`src/rtl/hstx_lane_ctrl_if.sv`:
```
// PPI-style HS transmit handshake between the protocol layer and the lane sequencer.
// Latency: none (wires only).
// Backpressure: the sequencer raises TxReadyHS only while it is in the data state.
//
// Ports:
//   TxRequestHS  burst request / data valid from the protocol layer
//   TxDataHS     lane k byte at bits [8k+7:8k]
//   TxReadyHS    sequencer ready for bytes
interface hstx_lane_ctrl_if #(
    parameter int NUM_LANES = 4
);
    logic                   TxRequestHS;
    logic [8*NUM_LANES-1:0] TxDataHS;
    logic                   TxReadyHS;

    modport master (
        output TxRequestHS,
        output TxDataHS,
        input  TxReadyHS
    );

    modport slave (
        input  TxRequestHS,
        input  TxDataHS,
        output TxReadyHS
    );
endinterface

```
`src/rtl/hstx_lane_ctrl.sv`:
```
// Multi-lane D-PHY HS-TX burst sequencer: LP-00 prepare, HS-zero, sync, data, trail, exit.
// Latency: outputs are registered from the next state, so they describe the current state.
// Backpressure: TxReadyHS is high only in DATA; dropping TxRequestHS there ends the burst.
//
// Ports:
//   TxDDRClkHS / TxRst_n        byte clock, async active-low reset
//   ppi (slave)                 TxRequestHS / TxDataHS in, TxReadyHS out
//   ActiveLanes, Hs*Time        burst configuration, latched when a request leaves STOP
//   HsBytes, LaneHsEn, Lp00En   per-lane serialiser bytes and driver enables
//   TxState, HsBusy             current sequencer state, busy flag
module hstx_lane_ctrl #(
    parameter int         NUM_LANES   = 4,
    parameter int         CNT_W       = 8,
    parameter logic [7:0] SYNC_BYTE   = 8'hB8,
    parameter logic [7:0] HSEXIT_TIME = 8'h08
) (
    input  logic                   TxDDRClkHS,
    input  logic                   TxRst_n,
    hstx_lane_ctrl_if.slave        ppi,
    input  logic [1:0]             ActiveLanes,
    input  logic [CNT_W-1:0]       HsPrepareTime,
    input  logic [CNT_W-1:0]       HsZeroTime,
    input  logic [CNT_W-1:0]       HsTrailTime,
    output logic [8*NUM_LANES-1:0] HsBytes,
    output logic [NUM_LANES-1:0]   LaneHsEn,
    output logic                   Lp00En,
    output logic [2:0]             TxState,
    output logic                   HsBusy
);

    typedef enum logic [2:0] {
        ST_STOP    = 3'd0,
        ST_PREPARE = 3'd1,
        ST_ZERO    = 3'd2,
        ST_SYNC    = 3'd3,
        ST_DATA    = 3'd4,
        ST_TRAIL   = 3'd5,
        ST_EXIT    = 3'd6
    } state_e;

    localparam logic [1:0]       MAX_LANE  = 2'(NUM_LANES - 1);
    localparam int               EXIT_CYC  = (HSEXIT_TIME == 8'h00) ? 1 : int'(HSEXIT_TIME);
    localparam logic [CNT_W-1:0] EXIT_LAST = CNT_W'(EXIT_CYC - 1);

    // A state lasting N cycles leaves when the in-state counter reaches N-1;
    // a programmed time of 0 behaves like 1.
    function automatic logic [CNT_W-1:0] last_idx(input logic [CNT_W-1:0] t);
        return (t == '0) ? '0 : t - CNT_W'(1);
    endfunction

    state_e                 state_q, state_d;
    logic [CNT_W-1:0]       cnt_q, cnt_d;
    logic [NUM_LANES-1:0]   mask_q, mask_d;
    logic [CNT_W-1:0]       prep_last_q, prep_last_d;
    logic [CNT_W-1:0]       zero_last_q, zero_last_d;
    logic [CNT_W-1:0]       trail_last_q, trail_last_d;
    logic [NUM_LANES-1:0]   lastbit_q, lastbit_d;
    logic [8*NUM_LANES-1:0] hs_bytes_q, hs_bytes_d;
    logic [NUM_LANES-1:0]   lane_en_q, lane_en_d;
    logic                   lp00_q, lp00_d;
    logic                   ready_q, ready_d;
    logic                   busy_q, busy_d;

    logic [1:0]             act_clamped;
    logic [NUM_LANES-1:0]   req_mask;
    logic [8*NUM_LANES-1:0] data_masked;
    logic                   data_ld;

    always_comb begin
        act_clamped = (ActiveLanes > MAX_LANE) ? MAX_LANE : ActiveLanes;
        req_mask    = '0;
        for (int k = 0; k < NUM_LANES; k++) begin
            req_mask[k] = (2'(k) <= act_clamped);
        end
    end

    always_comb begin
        state_d      = state_q;
        cnt_d        = cnt_q + CNT_W'(1);
        mask_d       = mask_q;
        prep_last_d  = prep_last_q;
        zero_last_d  = zero_last_q;
        trail_last_d = trail_last_q;
        lastbit_d    = lastbit_q;
        data_ld      = 1'b0;

        case (state_q)
            ST_STOP: begin
                cnt_d = '0;
                if (ppi.TxRequestHS) begin
                    state_d      = ST_PREPARE;
                    mask_d       = req_mask;
                    prep_last_d  = last_idx(HsPrepareTime);
                    zero_last_d  = last_idx(HsZeroTime);
                    trail_last_d = last_idx(HsTrailTime);
                    // With no byte accepted the trail inverts the sync byte's last bit.
                    lastbit_d    = {NUM_LANES{SYNC_BYTE[7]}};
                end
            end
            ST_PREPARE: begin
                if (cnt_q == prep_last_q) begin
                    state_d = ST_ZERO;
                    cnt_d   = '0;
                end
            end
            ST_ZERO: begin
                if (cnt_q == zero_last_q) begin
                    state_d = ST_SYNC;
                    cnt_d   = '0;
                end
            end
            ST_SYNC: begin
                // The edge that enters DATA already takes the first byte, so the
                // byte shows on HsBytes during the DATA cycle that TxReadyHS marks.
                state_d = ST_DATA;
                cnt_d   = '0;
                data_ld = ppi.TxRequestHS;
            end
            ST_DATA: begin
                cnt_d = '0;
                if (ppi.TxRequestHS) begin
                    data_ld = 1'b1;
                end else begin
                    state_d = ST_TRAIL;
                end
            end
            ST_TRAIL: begin
                if (cnt_q == trail_last_q) begin
                    state_d = ST_EXIT;
                    cnt_d   = '0;
                end
            end
            ST_EXIT: begin
                if (cnt_q == EXIT_LAST) begin
                    state_d = ST_STOP;
                    cnt_d   = '0;
                end
            end
            default: begin
                state_d = ST_STOP;
                cnt_d   = '0;
            end
        endcase

        data_masked = '0;
        for (int k = 0; k < NUM_LANES; k++) begin
            if (mask_d[k]) begin
                data_masked[8*k +: 8] = ppi.TxDataHS[8*k +: 8];
            end
            if (data_ld) begin
                lastbit_d[k] = ppi.TxDataHS[8*k+7];
            end
        end

        // Output decode from the next state; inactive lanes stay at zero.
        hs_bytes_d = '0;
        lane_en_d  = '0;
        lp00_d     = 1'b0;
        ready_d    = 1'b0;
        case (state_d)
            ST_PREPARE: begin
                lp00_d = 1'b1;
            end
            ST_ZERO: begin
                lane_en_d = mask_d;
            end
            ST_SYNC: begin
                lane_en_d = mask_d;
                for (int k = 0; k < NUM_LANES; k++) begin
                    if (mask_d[k]) begin
                        hs_bytes_d[8*k +: 8] = SYNC_BYTE;
                    end
                end
            end
            ST_DATA: begin
                lane_en_d  = mask_d;
                ready_d    = 1'b1;
                hs_bytes_d = data_ld ? data_masked : hs_bytes_q;
            end
            ST_TRAIL: begin
                lane_en_d = mask_d;
                for (int k = 0; k < NUM_LANES; k++) begin
                    if (mask_d[k]) begin
                        hs_bytes_d[8*k +: 8] = {8{~lastbit_d[k]}};
                    end
                end
            end
            default: begin
            end
        endcase
        busy_d = (state_d != ST_STOP);
    end

    always_ff @(posedge TxDDRClkHS or negedge TxRst_n) begin
        if (!TxRst_n) begin
            state_q      <= ST_STOP;
            cnt_q        <= '0;
            mask_q       <= '0;
            prep_last_q  <= '0;
            zero_last_q  <= '0;
            trail_last_q <= '0;
            lastbit_q    <= '0;
            hs_bytes_q   <= '0;
            lane_en_q    <= '0;
            lp00_q       <= 1'b0;
            ready_q      <= 1'b0;
            busy_q       <= 1'b0;
        end else begin
            state_q      <= state_d;
            cnt_q        <= cnt_d;
            mask_q       <= mask_d;
            prep_last_q  <= prep_last_d;
            zero_last_q  <= zero_last_d;
            trail_last_q <= trail_last_d;
            lastbit_q    <= lastbit_d;
            hs_bytes_q   <= hs_bytes_d;
            lane_en_q    <= lane_en_d;
            lp00_q       <= lp00_d;
            ready_q      <= ready_d;
            busy_q       <= busy_d;
        end
    end

    assign ppi.TxReadyHS = ready_q;
    assign HsBytes       = hs_bytes_q;
    assign LaneHsEn      = lane_en_q;
    assign Lp00En        = lp00_q;
    assign TxState       = state_q;
    assign HsBusy        = busy_q;

endmodule

```
`src/flat_wrapper.sv`:
```
// flat-port wrapper written by rule: the top's interface ports become plain ports
module hstx_lane_ctrl_flat 
#(
    parameter int         NUM_LANES   = 4,
    parameter int         CNT_W       = 8,
    parameter logic [7:0] SYNC_BYTE   = 8'hB8,
    parameter logic [7:0] HSEXIT_TIME = 8'h08
)
  (TxDDRClkHS, TxRst_n, ActiveLanes, HsPrepareTime, HsZeroTime, HsTrailTime, HsBytes, LaneHsEn, Lp00En, TxState, HsBusy, ppi_TxRequestHS, ppi_TxDataHS, ppi_TxReadyHS);
  hstx_lane_ctrl_if #(.NUM_LANES(NUM_LANES)) ppi_i ();
  input  logic TxDDRClkHS;
  input  logic TxRst_n;
  input  logic [1:0] ActiveLanes;
  input  logic [CNT_W-1:0] HsPrepareTime;
  input  logic [CNT_W-1:0] HsZeroTime;
  input  logic [CNT_W-1:0] HsTrailTime;
  output logic [8*NUM_LANES-1:0] HsBytes;
  output logic [NUM_LANES-1:0] LaneHsEn;
  output logic Lp00En;
  output logic [2:0] TxState;
  output logic HsBusy;
  input wire logic [$bits(ppi_i.TxRequestHS)-1:0] ppi_TxRequestHS;
  input wire logic [$bits(ppi_i.TxDataHS)-1:0] ppi_TxDataHS;
  output wire logic [$bits(ppi_i.TxReadyHS)-1:0] ppi_TxReadyHS;
  assign ppi_i.TxRequestHS = ppi_TxRequestHS;
  assign ppi_i.TxDataHS = ppi_TxDataHS;
  assign ppi_TxReadyHS = ppi_i.TxReadyHS;
  hstx_lane_ctrl #(.NUM_LANES(NUM_LANES), .CNT_W(CNT_W), .SYNC_BYTE(SYNC_BYTE), .HSEXIT_TIME(HSEXIT_TIME)) u_core (.TxDDRClkHS(TxDDRClkHS), .TxRst_n(TxRst_n), .ppi(ppi_i), .ActiveLanes(ActiveLanes), .HsPrepareTime(HsPrepareTime), .HsZeroTime(HsZeroTime), .HsTrailTime(HsTrailTime), .HsBytes(HsBytes), .LaneHsEn(LaneHsEn), .Lp00En(Lp00En), .TxState(TxState), .HsBusy(HsBusy));
endmodule
```
`config.mk`:
```
export PLATFORM = ihp-sg13g2
export DESIGN_NAME = hstx_lane_ctrl_flat
export DESIGN_NICKNAME = d
export VERILOG_FILES = /design/src/rtl/hstx_lane_ctrl_if.sv /design/src/rtl/hstx_lane_ctrl.sv /design/src/flat_wrapper.sv
export SDC_FILE = /design/constraint.sdc
export NUM_CORES = 1
export LEC_CHECK = 0
export BUFFER_PORTS_ARGS = -buffer_cell sg13g2_buf_2
export CORE_UTILIZATION = 61
export CTS_BUF_LIST = sg13g2_buf_4 sg13g2_buf_8
export DETAILED_ROUTE_END_ITERATION = 16
export GPL_ROUTABILITY_DRIVEN = 0
export PLACE_DENSITY = 0.9
export SLEW_MARGIN = 5
export SYNTH_ARGS = -nofsm -noshare
export SYNTH_HDL_FRONTEND = slang
export SYNTH_SLANG_ARGS = --single-unit
```
`constraint.sdc`:
```
create_clock -name TxDDRClkHS -period 2 [get_ports TxDDRClkHS]
set_input_delay 0.1 -clock TxDDRClkHS [delete_from_list [all_inputs] [get_ports TxDDRClkHS]]
set_output_delay 0.1 -clock TxDDRClkHS [all_outputs]
set_load 0.02 [all_outputs]
```
==> run_results.csv, run 1 <==
group,metric,value,unit
run_status,outcome,"complete, but fails checks",
run_status,violations,"fanout limit",
final_layout,num-fill-cells,453,
timing,max_freq,0.5835,GHz
routing,total_detailed_routing_wirelength,19050,µm
critical_path,cp_data_arrival_time,1.91,ns
global_route,overflow,0,
critical_path,startpoint_class_of_the_critical_path,"flip-flop",
critical_path,critical_path.startpoint,"u_core.TxState[1]",
final_layout,final_layout_size_suffix_gt1_frac,0.2054,
synthesis,synth.top_cells.by_count,"dfrbpq_1, nand2_1, o21ai_1",
floorplan,design.die.area,22040,µm²
synthesis,syn_inst,483,
worst_hold_path,holdPathEnd,"u_core.trail_last_q[1]",
critical_path,critPathKind,"flip-flop to flip-flop",
floorplan,placementRows,29,
final_layout,finish.cell_count_without_fillers,667,
timing,maxSlewViolCount,0,
placement,port_buffers,102,
cts,clock_latency_late_sink,0.34,ns
timing,post-route-period-util,0.8569,
global_route,gr-usage-all-layers,0.1175,
routing,drc_errors,0,
power,pwr_density,625.3,nW/µm²
critical_path,r2r-end,"u_core.HsBytes[21]",
synthesis,ys_dominant_reg_cell,"dfrbpq_1",
global_route,first_global_vias,3984,
cts,clkTransAtPathRegs,0.04,ns
floorplan,count_of_pins_on_the_block_boundary,103,
power,power,6.199,mW
timing,tns,0,ns
cts,cts_made_buffers,17,
routing,antenna_violating_nets_post_route,0,
placement,placed_cell_area,8662,µm²
global_route,grt_start_max_net_pins,17,
synthesis,synth.yosys.seq_area_share,0.5115,
final_layout,finish.instance_area,9914,µm²
synthesis,ys_seq_elements,82,
timing,fin_worst_skew,0.01168,ns
cts,htreeDepth,4,
power,vdd_ir_drop_max,8.867,mV
floorplan,die_height,148.5,µm
synthesis,synthesized_nets,544,
worst_hold_path,hold_path_class,"input port to flip-flop",
synthesis,synth_most_common_cell,"dfrbpq_1",
timing,fin_crit,1.714,ns
floorplan,die_width,148.5,µm
flow_run,maxCapViolCount,0,
critical_path,reg2reg_from,"u_core.TxState[1]",
cts,cts_resized,0,
worst_hold_path,hp-start,"HsTrailTime[1]",
final_layout,diodes,0,
synthesis,netlist.top_cell.by_area,"dfrbpq_1",
routing,detail_route.wl_per_cell,28.57,µm
worst_hold_path,worst_hold_path.num_cells,3,
synthesis,synth_area,7855,µm²
cts,tritoncts_num_sinks,82,
routing,detail_route.first_pass.iterations,4,
routing,avgViaCountPerCell,6.459,
routing,detail_route.iter0.violations,409,
power,p_leak,242.7,nW
synthesis,syn_avg_cell_area,16.26,µm²
timing,timing.max_slew.rel_slack,0.7926,
synthesis,synth.lib_cells_used.distinct,31,
floorplan,floorplan.core_area,12370,µm²
critical_path,r2r_slack,0.29,ns
critical_path,cp.required,2.20,ns
timing,rsz0062_at_grt,"no",
final_layout,num-nets-final,716,
floorplan,initial_utilization,0.6352,
synthesis,synth_warnings,1,
floorplan,floorplan.tapcells,0,
critical_path,endpoint_kind,"flip-flop",
placement,post_dp_hpwl,12600,µm
cts,clock_tree_buffer_depth,2,
timing,drv_fanout,1,
critical_path,crit_fanout,8,
global_route,wire_length_of_the_first_global_routing_pass,28780,µm
cts,clock_tree.root_cell,"buf_4",
timing,hold_viol_final,0,
routing,detailroute.via_count,4308,
critical_path,worst-r2r-cell-count,7,
final_layout,flow.area_growth_from_synthesis,26.22,%
timing,setup_viol,0,
synthesis,yosys.area.top_type_share,0.5115,
global_route,grt_antenna_before_repair,0,
timing,worst_slew_pin_tran,0.5201,ns
placement,number_of_placed_instances_taps_included,588,
cts,cts_tree,"done",
synthesis,synthTopCellsByArea,"dfrbpq_1, o21ai_1, nand2_1, xor2_1, a21oi_1",
==> how the worst max path moves through the flow <==
stage                    endpoint  slack [ns]
5_1_grt        u_core.HsBytes[11]        0.17
3_5_place_dp   u_core.HsBytes[20]        0.35
3_3_place_gp   u_core.HsBytes[20]        0.48
4_1_cts        u_core.HsBytes[20]        0.34
6_report       u_core.HsBytes[21]        0.29
2_1_floorplan  u_core.HsBytes[11]        0.75
==> flip-flops by register name (all words and copies together) (netlist names) <==
register / flops
u_core.TxState: 3
u_core.lastbit_q: 4
u_core.HsBytes: 32
u_core.HsBusy: 1
u_core.mask_q: 4
u_core.ppi.TxReadyHS: 1
u_core.prep_last_q: 8
u_core.Lp00En: 1
u_core.cnt_q: 8
u_core.zero_last_q: 8
u_core.LaneHsEn: 4
u_core.trail_last_q: 8
==> final cells by class <==
cell class / count / area (µm²) / share of cell area
repair buffers: 187 / 2001 / 0.2019
flip-flops and latches: 82 / 4017 / 0.4052
clock inverters: 14 / 76.20 / 0.007687
multi-input cells: 333 / 3242 / 0.3270
inverters: 34 / 185.1 / 0.01867
clock buffers: 17 / 391.9 / 0.03953
==> where the power goes <==
part	internal [mW]	switching (mW)
logic	0.709	1.06
clock network	0.624	0.459
registers	3.06	0.289
==> metal layers <==
layer   track usage  wire length, µm  vias up
Metal5            0               60        -
Metal4      0.01359             1504        7
Metal2       0.3250            10320     2039
Metal3       0.1537             7171      226
Metal1            -                -     2036
==> critical path, cell delays in order, from the launching register on <==
cell and delay, ns:
dfrbpq_1 0.24, buf_1 0.18, nor2_1 0.18, nand2_2 0.17
mux2_2 0.21, a221oi_1 0.32, nor3_2 0.15, a22oi_1 0.14
==> kinds of logic after synthesis <==
| kind of cell | Yosys count | share of synthesized area |
|---|---|---|
| compound gates | 109 | 0.1343 |
| simple gates | 181 | 0.1968 |
| flops | 82 | 0.5115 |
| mux | 3 | 0.007624 |
| xor+xnor | 40 | 0.07393 |
| buf+inv | 68 | 0.07578 |
==> layout by cell type, fill, tap and decap left out, types with 3 or more instances in the layout <==
cell type	count
a21oi_1	29
a221oi_1	4
a22oi_1	23
and2_1	7
buf_1	32
buf_2	106
buf_8	17
dfrbpq_1	82
dlygate4sd3_1	48
inv_1	48
mux2_2	3
nand2_1	60
nand2b_1	6
nand3_1	8
nand4_1	4
nor2_1	35
nor2_2	3
nor2b_1	11
nor3_1	21
nor3_2	3
nor4_1	7
o21ai_1	52
or2_1	8
xnor2_1	18
xor2_1	22
==> metrics by stage <==
| step | util | setup WS, ns | hold slack (ns) |
|---|---|---|---|
| 6_report | 0.8018 | 0.2862 | 0.01911 |
| 2_1_floorplan | - | 0.7545 | 0.1814 |
| 4_1_cts | 0.8004 | 0.3357 | 0.002350 |
| 5_1_grt | 0.8018 | 0.1713 | 0.002186 |
| 3_5_place_dp | 0.7005 | 0.3536 | 0.2688 |
| 3_3_place_gp | 0.7005 | 0.4835 | 0.2642 |
==> repair_timing <==
action                     in CTS  in global routing
setup endpoints to repair       0                  0
hold endpoints to repair       48                  1
setup buffers                   0                  0
hold buffers                   47                  1
Note: power is estimated with default switching activity, not from simulation.
==> inputs of run 2 (changes only) <==
--- a/config.mk
+++ b/config.mk
@@ -6,10 +6,13 @@
 export NUM_CORES = 1
 export LEC_CHECK = 0
 export BUFFER_PORTS_ARGS = -buffer_cell sg13g2_buf_2
+export CORE_ASPECT_RATIO = 0.8
 export CORE_UTILIZATION = 61
 export CTS_BUF_LIST = sg13g2_buf_4 sg13g2_buf_8
+export CTS_CLUSTER_DIAMETER = 40
 export DETAILED_ROUTE_END_ITERATION = 16
 export GPL_ROUTABILITY_DRIVEN = 0
+export GPL_TIMING_DRIVEN = 0
 export PLACE_DENSITY = 0.9
 export SLEW_MARGIN = 5
 export SYNTH_ARGS = -nofsm -noshare
==> run_results.csv, run 2 (synthesized netlist as in run 1, its figures left out) <==
group,metric,value,unit
final_layout,layout_common_cells,"buf_2, dfrbpq_1, nand2_1, o21ai_1",
placement,number_of_placed_instances_taps_included,611,
critical_path,reg2reg_from,"u_core.TxState[1]",
routing,highest_layer,"Metal5",
routing,antenna_violating_nets_post_route,0,
critical_path,critPathKind,"flip-flop to flip-flop",
cts,tritoncts_num_sinks,82,
global_route,gr-usage-all-layers,0.1271,
cts,cts_made_buffers,17,
global_route,wire_length_of_the_first_global_routing_pass,31600,µm
final_layout,utilization,0.8252,
critical_path,startpoint_class_of_the_critical_path,"flip-flop",
placement,port_buffers,101,
critical_path,crit_fanout,8,
cts,clock_latency_late_sink,0.33,ns
final_layout,diodes,0,
run_status,outcome,"complete, but fails checks",
final_layout,layout_commonest_cell,"buf_2",
routing,detail_route.first_pass.iterations,4,
timing,timing.max_slew.rel_slack,0.8238,
timing,fin_worst_skew,0.004190,ns
cts,cts_tree,"done",
floorplan,floorplan.core_area,12410,µm²
critical_path,cp_data_arrival_time,2.13,ns
critical_path,endpoint_kind,"flip-flop",
routing,detailroute.via_count,4600,
floorplan,floorplan.tapcells,0,
final_layout,largest_reg_flops,32,
global_route,grt_start_max_net_pins,17,
timing,fin_crit,1.936,ns
floorplan,initial_utilization,0.6331,
routing,detail_route.iter0.violations,507,
routing,drc_errors,0,
cts,clkTransAtPathRegs,0.04,ns
floorplan,die_width,161.9,µm
timing,whs,0.01549,ns
final_layout,finish.cell_count_without_fillers,692,
floorplan,die_height,136.5,µm
timing,drv_fanout,1,
global_route,overflow,0,
critical_path,cp.required,2.19,ns
placement,placed_cell_area,8967,µm²
floorplan,placementRows,26,
power,pwr_density,622.1,nW/µm²
cts,clock_tree_buffer_depth,2,
timing,maxSlewViolCount,0,
timing,post-route-period-util,0.9681,
floorplan,count_of_pins_on_the_block_boundary,103,
placement,post_dp_hpwl,13500,µm
global_route,first_global_vias,4361,
worst_hold_path,worst_hold_path.num_cells,3,
routing,avgViaCountPerCell,6.647,
timing,worst_slew_pin_tran,0.4419,ns
critical_path,r2r-end,"u_core.HsBytes[13]",
final_layout,final_layout_size_suffix_gt1_frac,0.2153,
routing,metal4WireLength,1924,µm
worst_hold_path,hp-start,"HsZeroTime[6]",
routing,detail_route.wirelength.metal2,10860,µm
flow_run,maxCapViolCount,0,
cts,htreeDepth,4,
critical_path,r2r_slack,0.06,ns
global_route,grt_antenna_before_repair,0,
final_layout,flow.area_growth_from_synthesis,30.35,%
timing,hold_viol_final,0,
routing,detail_route.wl_per_cell,30.32,µm
timing,setup_viol,0,
floorplan,design.die.area,22090,µm²
timing,max_freq,0.5165,GHz
final_layout,finish.instance_area,10240,µm²
power,p_leak,236.4,nW
worst_hold_path,holdPathEnd,"u_core.zero_last_q[6]",
power,power,6.369,mW
final_layout,num-nets-final,741,
routing,detailroute.wirelength.metal3,8139,µm
routing,total_detailed_routing_wirelength,20980,µm
worst_hold_path,hold_path_class,"input port to flip-flop",
power,vdd_ir_drop_max,13.46,mV
run_status,violations,"fanout limit",
cts,clock_tree.root_cell,"buf_4",
critical_path,worst-r2r-cell-count,9,
[run 2: cell types whose count changed in the layout (fill, tap and decap cells not counted), sizes merged]
cell	previous run	this run
buf	156	181
[run 2: per-stage QoR]
stage	setup WS, ns	TNS (ns)
after floorplan	0.7545	0
after global placement	0.5806	0
after detailed placement	0.2543	0
after CTS	0.1920	0
after global routing	-0.007982	-0.01012
final	0.06375	0
[run 2: worst max path at each step]
stage	endpoint	slack (ns)	from	depth (start not counted)
after CTS	u_core.HsBytes[29]	0.19	u_core.TxState[2]	11
after global routing	u_core.HsBytes[11]	-0.008	u_core.TxState[1]	9
after global placement	u_core.HsBytes[15]	0.58	u_core.TxState[0]	8
final	u_core.HsBytes[13]	0.06	u_core.TxState[1]	9
after floorplan	u_core.HsBytes[11]	0.75	u_core.TxState[0]	7
after detailed placement	u_core.HsBytes[5]	0.25	u_core.TxState[2]	11
[run 2: final cells by class]
class	count	area (µm²)
inverters	34	185.1
flip-flops and latches	82	4017
fillers	412	2168
plain buffers	34	410.1
clock inverters	14	76.20
clock buffers	17	391.9
multi-input cells	333	3242
repair buffers	178	1916
[run 2: what timing repair did]
item                                    4_1_cts  5_1_grt
gates resized for setup                       0        2
hold buffers                                 48        0
hold endpoints to repair                     48        0
setup buffers                                 0        2
endpoints found under the setup margin        0       10
[run 2: critical path, stage by stage, from the launching register on]
cell and delay, ns:
dfrbpq_1 0.25, buf_4 0.14, buf_1 0.20, nand2b_1 0.11
buf_2 0.14, nor2_1 0.13, nand4_1 0.38, nor2_1 0.22
nor3_2 0.11, a22oi_1 0.12
[run 2: layer usage]
metal   global-route usage  up-vias
Metal4            0.007894        7
Metal5                   0        -
Metal1                   -     2081
Metal3              0.1760      329
Metal2              0.3493     2183
[run 2: power breakdown]
| part | total (mW) | switching (mW) | internal [mW] |
|---|---|---|---|
| sequential | 3.31 | 0.248 | 3.06 |
| combinational | 2.00 | 1.19 | 0.807 |
| clock | 1.07 | 0.442 | 0.623 |
| total | 6.37 | 1.88 | 4.49 |
